$ cat config.mk
export PLATFORM = ihp-sg13g2
export DESIGN_NAME = dmem_responder
export DESIGN_NICKNAME = d
export VERILOG_FILES = /design/src/rtl/dmem_responder.sv
export SDC_FILE = /design/constraint.sdc
export NUM_CORES = 2
export LEC_CHECK = 0
export ABC_AREA = 1
export ABC_CLOCK_PERIOD_IN_PS = 1500
export BUFFER_PORTS_ARGS = -buffer_cell sg13g2_buf_2
export CAP_MARGIN = 30
export CORE_UTILIZATION = 40
export DETAILED_ROUTE_END_ITERATION = 10
export GPL_ROUTABILITY_DRIVEN = 0
export PLACE_DENSITY = 0.56
export SLEW_MARGIN = 10
export SYNTH_ARGS = -nofsm -noshare
export SYNTH_HDL_FRONTEND = slang
export SYNTH_SLANG_ARGS = --single-unit
export TNS_END_PERCENT = 10
$ cat constraint.sdc
create_clock -name clk -period 1.5 [get_ports clk]
set_input_delay 0.075 -clock clk [delete_from_list [all_inputs] [get_ports clk]]
set_output_delay 0.075 -clock clk [all_outputs]
set_load 0.02 [all_outputs]
$ cat src/rtl/dmem_responder.sv
// -----------------------------------------------------------------------------
// dmem_responder
//
// Memory-side responder for the datapath load/store port. Accepts one word
// request at a time over a valid/ready handshake, waits WAIT_CYCLES clocks,
// then serves the request from an internal word array and returns one or more
// response beats (read data, or a write acknowledge with zero data).
//
// Optional feature macro: DMEM_VBURST_EN
//   defined   - reads return req_len beats (0 -> 1, >5 -> 5) for vector loads
//   undefined - every read is a single beat; req_len is ignored
//
// Parameters
//   DEPTH        number of 32-bit words (power of two)
//   WAIT_CYCLES  wait states between accept and first beat (0..15)
//
// Ports
//   clk        rising-edge clock
//   reset      asynchronous, active-low reset
//   req_valid  request present
//   req_ready  responder idle and able to accept (decoded from state only)
//   req_we     1 = write, 0 = read
//   req_addr   byte address (must be word aligned and inside DEPTH)
//   req_wdata  write data
//   req_len    read burst length in beats (burst build only)
//   rsp_valid  response beat valid (registered, no backpressure)
//   rsp_rdata  read data for this beat, 0 for acks and errors
//   rsp_last   final beat of the response
//   rsp_err    request rejected (misaligned or out of range)
// -----------------------------------------------------------------------------
module dmem_responder #(
    parameter int DEPTH       = 64,
    parameter int WAIT_CYCLES = 1
) (
    input  logic        clk,
    input  logic        reset,
    input  logic        req_valid,
    output logic        req_ready,
    input  logic        req_we,
    input  logic [31:0] req_addr,
    input  logic [31:0] req_wdata,
    input  logic [2:0]  req_len,
    output logic        rsp_valid,
    output logic [31:0] rsp_rdata,
    output logic        rsp_last,
    output logic        rsp_err
);

    localparam int         AW        = (DEPTH > 1) ? $clog2(DEPTH) : 1;
    localparam logic [3:0] WAIT_LOAD = 4'(WAIT_CYCLES);

    typedef enum logic [1:0] {
        S_IDLE,
        S_WAIT,
        S_BEAT
    } state_t;

    state_t        state,    state_d;
    logic [3:0]    wait_cnt, wait_cnt_d;
    logic [AW-1:0] idx,      idx_d;
    logic          we_q,     we_d;
    logic          err_q,    err_d;
    logic [31:0]   wdata_q,  wdata_d;

    logic          rsp_valid_d;
    logic          rsp_last_d;
    logic          rsp_err_d;
    logic [31:0]   rsp_rdata_d;

    logic          accept;
    logic          addr_err;

    logic [31:0]   mem [DEPTH];

`ifdef DMEM_VBURST_EN
    logic [2:0]    beats, beats_d;

    // Vector loads are at most five words; a zero length still moves one.
    function automatic logic [2:0] clamp_len(input logic [2:0] len);
        if (len == 3'd0) return 3'd1;
        if (len > 3'd5)  return 3'd5;
        return len;
    endfunction
`else
    // Burst length has no meaning in the single-beat build.
    logic          unused_len;
    assign unused_len = ^req_len;
`endif

    assign req_ready = (state == S_IDLE);
    assign accept    = req_valid & req_ready;

    // Only the start address is checked; a burst that runs past the top of
    // the array simply wraps.
    assign addr_err  = (req_addr[1:0] != 2'b00) ||
                       ({2'b00, req_addr[31:2]} >= 32'(DEPTH));

    // -------------------------------------------------------------------------
    // Next-state and next-output logic
    // -------------------------------------------------------------------------
    always_comb begin
        // NOTE: every signal gets a default first so no path through the case
        // leaves it unassigned and infers a latch.
        state_d    = state;
        wait_cnt_d = wait_cnt;
        idx_d      = idx;
        we_d       = we_q;
        err_d      = err_q;
        wdata_d    = wdata_q;
`ifdef DMEM_VBURST_EN
        beats_d    = beats;
`endif

        case (state)
            S_IDLE: begin
                if (accept) begin
                    we_d       = req_we;
                    err_d      = addr_err;
                    idx_d      = req_addr[AW+1:2];
                    wdata_d    = req_wdata;
                    wait_cnt_d = WAIT_LOAD;
`ifdef DMEM_VBURST_EN
                    beats_d    = (req_we || addr_err) ? 3'd1 : clamp_len(req_len);
`endif
                    state_d    = (WAIT_LOAD != 4'd0) ? S_WAIT : S_BEAT;
                end
            end

            S_WAIT: begin
                wait_cnt_d = wait_cnt - 4'd1;
                if (wait_cnt == 4'd1) state_d = S_BEAT;
            end

            S_BEAT: begin
`ifdef DMEM_VBURST_EN
                if (!we_q && !err_q) begin
                    idx_d   = idx + AW'(1);
                    beats_d = beats - 3'd1;
                end
                if (beats == 3'd1) state_d = S_IDLE;
`else
                state_d = S_IDLE;
`endif
            end

            default: state_d = S_IDLE;
        endcase

        // Response outputs are computed one cycle early from the next-state
        // values so that they can be registered without adding latency.
        rsp_valid_d = (state_d == S_BEAT);
        rsp_err_d   = rsp_valid_d & err_d;
`ifdef DMEM_VBURST_EN
        rsp_last_d  = rsp_valid_d & (beats_d == 3'd1);
`else
        rsp_last_d  = rsp_valid_d;
`endif
        rsp_rdata_d = (rsp_valid_d && !we_d && !err_d) ? mem[idx_d] : 32'h0;
    end

    // -------------------------------------------------------------------------
    // State and response registers
    // -------------------------------------------------------------------------
    // NOTE: sequential state uses non-blocking assignments so every register
    // samples the pre-edge values regardless of statement order.
    always_ff @(posedge clk or negedge reset) begin
        if (!reset) begin
            state     <= S_IDLE;
            wait_cnt  <= 4'd0;
            idx       <= '0;
            we_q      <= 1'b0;
            err_q     <= 1'b0;
            wdata_q   <= 32'h0;
`ifdef DMEM_VBURST_EN
            beats     <= 3'd0;
`endif
            rsp_valid <= 1'b0;
            rsp_rdata <= 32'h0;
            rsp_last  <= 1'b0;
            rsp_err   <= 1'b0;
        end else begin
            state     <= state_d;
            wait_cnt  <= wait_cnt_d;
            idx       <= idx_d;
            we_q      <= we_d;
            err_q     <= err_d;
            wdata_q   <= wdata_d;
`ifdef DMEM_VBURST_EN
            beats     <= beats_d;
`endif
            rsp_valid <= rsp_valid_d;
            rsp_rdata <= rsp_rdata_d;
            rsp_last  <= rsp_last_d;
            rsp_err   <= rsp_err_d;
        end
    end

    // -------------------------------------------------------------------------
    // Word array
    // -------------------------------------------------------------------------
    // NOTE: the array has no reset; its contents are undefined until written,
    // and leaving it out of the reset keeps it mappable onto RAM.
    // A reset that lands before the BEAT edge forces IDLE, so an aborted write
    // never reaches the array.
    always_ff @(posedge clk) begin
        if (state == S_BEAT && we_q && !err_q) begin
            mem[idx] <= wdata_q;
        end
    end

endmodule

==> results by group <==
Routing
  • Antenna Nets Post-Route: 0
  • WL/cell: around 32 microns
  • Vias per inst: 5.85
  • Drt pass-1 iters: 6
  • DR vias: slightly above 90k
  • Initial DRC count: between 5k and 6k
  • Drc violations: 0
  • Metal3 WL: 243000 microns
  • WL final: 514000 microns
  • Wire length on Metal2: 250000 microns
  • Routed length on Metal4: 18400 microns

Timing
  • Final worst slack: -0.673 ns
  • Worst Tran Pin Value: 0.618 ns
  • Final Hold Vio Count: 0
  • Peak Freq: 460 MHz
  • Count of final max-slew check failures: 0
  • Tcrit/Tclk final: 1.45
  • Tmin final: 2.17 ns
  • Setup violations, final: 1845
  • Max-fanout violation count: 2
  • RSZ-0062 raised after global routing: yes
  • Relative slew margins: 0.753
  • Worst Skew: slightly above 0.02 ns

Die
  • Io pins: 107
  • Initial Util: 0.403
  • Row count: 182
  • Core area: 476000 sq um
  • Die H: 727 microns
  • # Taps: 0
  • Die Width: between 700 and 800 microns
  • Die area: approximately 530000 sq um

Clocking
  • Cts bufs inserted: 347
  • CTS tree: built
  • CTS max path bufs: 4
  • CTS Sinks: roughly 2.1k
  • Worst-path clk slew: 0.03 ns
  • H-Tree Depth: 6
  • Clk root buf: buf_16
  • Clock Latency Late Sink: approximately 0.47 ns

Min path
  • Worst min path class: primary input to asynchronous set/reset pin

Outcome
  • Status: finished with violations
  • Failing checks: max-fanout violations, negative setup slack

Power and ir drop
  • Register share of total power: 0.382
  • Net Switching: 62.0 mW
  • PD cells: 846 nW/um^2
  • Design Power: about 210 mW
  • Clock group share of total power: 0.259
  • Switching share of total power: 0.292
  • Leakage power: around 16000 nW
  • P_int: 151 mW
  • Gate power share: 0.360
  • Worst vdd ir: 51.9 mV

Setup path
  • Critical path class: flop to flop
  • Critical path capture point type: flop
  • Critical path arrival: 2.50 ns
  • Startpoint types: flop
  • Flop-to-flop setup slack: -0.67 ns
  • Worst EP required: between 1.5 and 2 ns
  • CP Max Fanout: 7

Global route
  • Grt Metal3 use: 0.213
  • GRT Max-Usage Layer: Metal2
  • Overflow after GRT: 0
  • First-pass GRT wire length: 738000 microns
  • Antenna violations before repair: 4
  • Gr usage total: 0.121
  • Largest net degree at the start of global routing: 17
  • Vias in the first global route: 93.3k
  • GR Util Metal4: 0.00360
  • GR Layer Usage Metal2: 0.271

Yosys
  • Synthesized area: 192000 sq um
  • Syn Inst Count: about 12k
  • Distinct cells, synth: 27
  • Flops & latches, synth: 2127
  • Syn avg cell area: 16.2 sq um
  • Synthesis warning total: 1
  • Register area share after synthesis: 0.544

Final layout
  • Final nets: 15.9k
  • Layout Utilization: 0.528
  • Area grow syn2layout: 31.2%
  • Filler cells: 26.3k
  • Share of cells above drive strength 1: 0.147
  • Commonest non-fill, non-tap cell in the layout: nand2_1
  • Most frequent cells in the layout: nand2_1 (2790), o21ai_1 (2213), dfrbpq_1 (2125)

Placed design
  • IO Port Bufs: 103
  • HPWL after DPL: around 400000 microns

Job
  • Max_cap viols: 0
area by class of cell:
type	count	area, sq um	area share
inverter	255	1390	0.00554
clock inverter	1	5.44	0.0000217
multi-input combinational	8293	70500	0.281
sequential	2127	104000	0.415
tie	2048	14900	0.0591
timing repair buffer	2803	43200	0.172
antenna	5	27.2	0.000108
clock buffer	377	17100	0.0680
worst max-delay path, stage by stage, from the launching register on:
cell	delay [ns]
dfrbpq_2	0.18
nor2_2	0.14
nand2_2	0.10
buf_8	0.11
nand2_2	0.05
nand2_2	0.11
buf_8	0.11
buf_16	0.08
buf_16	0.08
buf_8	0.08
nand2b_1	0.04
nand3_1	0.07
nand3_1	0.06
nand3_1	0.21
nand3_1	0.16
nand3_1	0.30
a21oi_1	0.14
metal layers:
layer,share of wire,vias to the layer above
Metal2,0.49,43500
Metal5,0.0037,-
Metal3,0.47,2456
Metal1,-,47100
Metal4,0.036,84
worst paths after layout:
check                                          endpoint  depth (start not counted)                   from
worst max register to register  rsp_rdata[11]$_DFF_PN0_                         16     state[0]$_DFF_PN0_
worst min-delay path            wdata_q[13]$_DFFE_PN0P_                          2                  reset
min in group clk                       idx[3]$_DFF_PN0_                          6            req_addr[5]
worst min register to register    mem[52][12]$_DFFE_PP_                          2  mem[52][12]$_DFFE_PP_
max in group asynchronous       rsp_rdata[27]$_DFF_PN0_                          4                  reset
worst max-delay path            rsp_rdata[11]$_DFF_PN0_                         16     state[0]$_DFF_PN0_
power by group through the flow:
stage	Sequential, mW	Clock [mW]	Combinational (mW)
detailed placement	81.7	0	68.2
global placement	81.7	0	68.0
floorplan	81.4	0	39.3
global route	81.3	57.3	82.4
finish	81.1	55.0	76.4
CTS	81.1	55.2	73.3
cells by family (layout without fill, tap and decap cells):
family	Yosys count	in the layout	share of synthesized area
AND/OR/NAND/NOR	5833	5833	0.249
AO/OA/AOI/OAI	2459	2459	0.117
flip-flops	2127	2127	0.544
buffers and inverters	1434	3436	0.0906
other	1	2053	0.0000379
multiplexers	1	1	0.0000947
synthesized netlist by cell type (all sizes together):
cell type	instances	area (sq um)
a21o	5	63.5
a21oi	241	2200
and2	7	63.5
buf	1179	16000
dfrbpq	2127	104000
inv	255	1390
mux2	1	18.1
nand2	2882	21000
nand2b	1096	9940
nand3	1772	16100
nand4	2	21.8
nor2	44	323
nor2b	11	107
nor3	11	107
nor4	7	76.2
o21ai	2213	20100
or2	1	9.07
tiehi	1	7.26
sequential cells by signal, summed over array words and instances (netlist names):
name	count
rsp_last	1
we_q	1
rsp_rdata	32
wait_cnt	4
idx	6
state	1
mem	2048
rsp_err	1
err_q	1
wdata_q	32
per-stage QoR:
step / setup TNS, ns / hold slack, ns / std cells / area [sq um] / setup WS [ns]
final: -154.59 / 0.218 / 15900 / 251000 / -0.673
after global routing: -496.39 / 0.0328 / 15900 / 251000 / -0.853
after CTS: -178.41 / 0.0161 / 15900 / 249000 / -0.701
after detailed placement: -260.04 / 0.252 / 15300 / 226000 / -0.982
after global placement: -182.19 / 0.253 / 15300 / 226000 / -0.867
after floorplan: -2.69 / 0.172 / 13900 / 206000 / -0.111
what timing repair did:
action                     in CTS  in global routing
setup endpoints to repair    2068               2085
gates cloned                    0                  0
setup buffers                  84                 58
hold buffers                   99                  0
hold endpoints to repair       59                  0
pin swaps                     170                185
resized for setup             404                312
No activity file was read; power rests on OpenSTA's default activity.
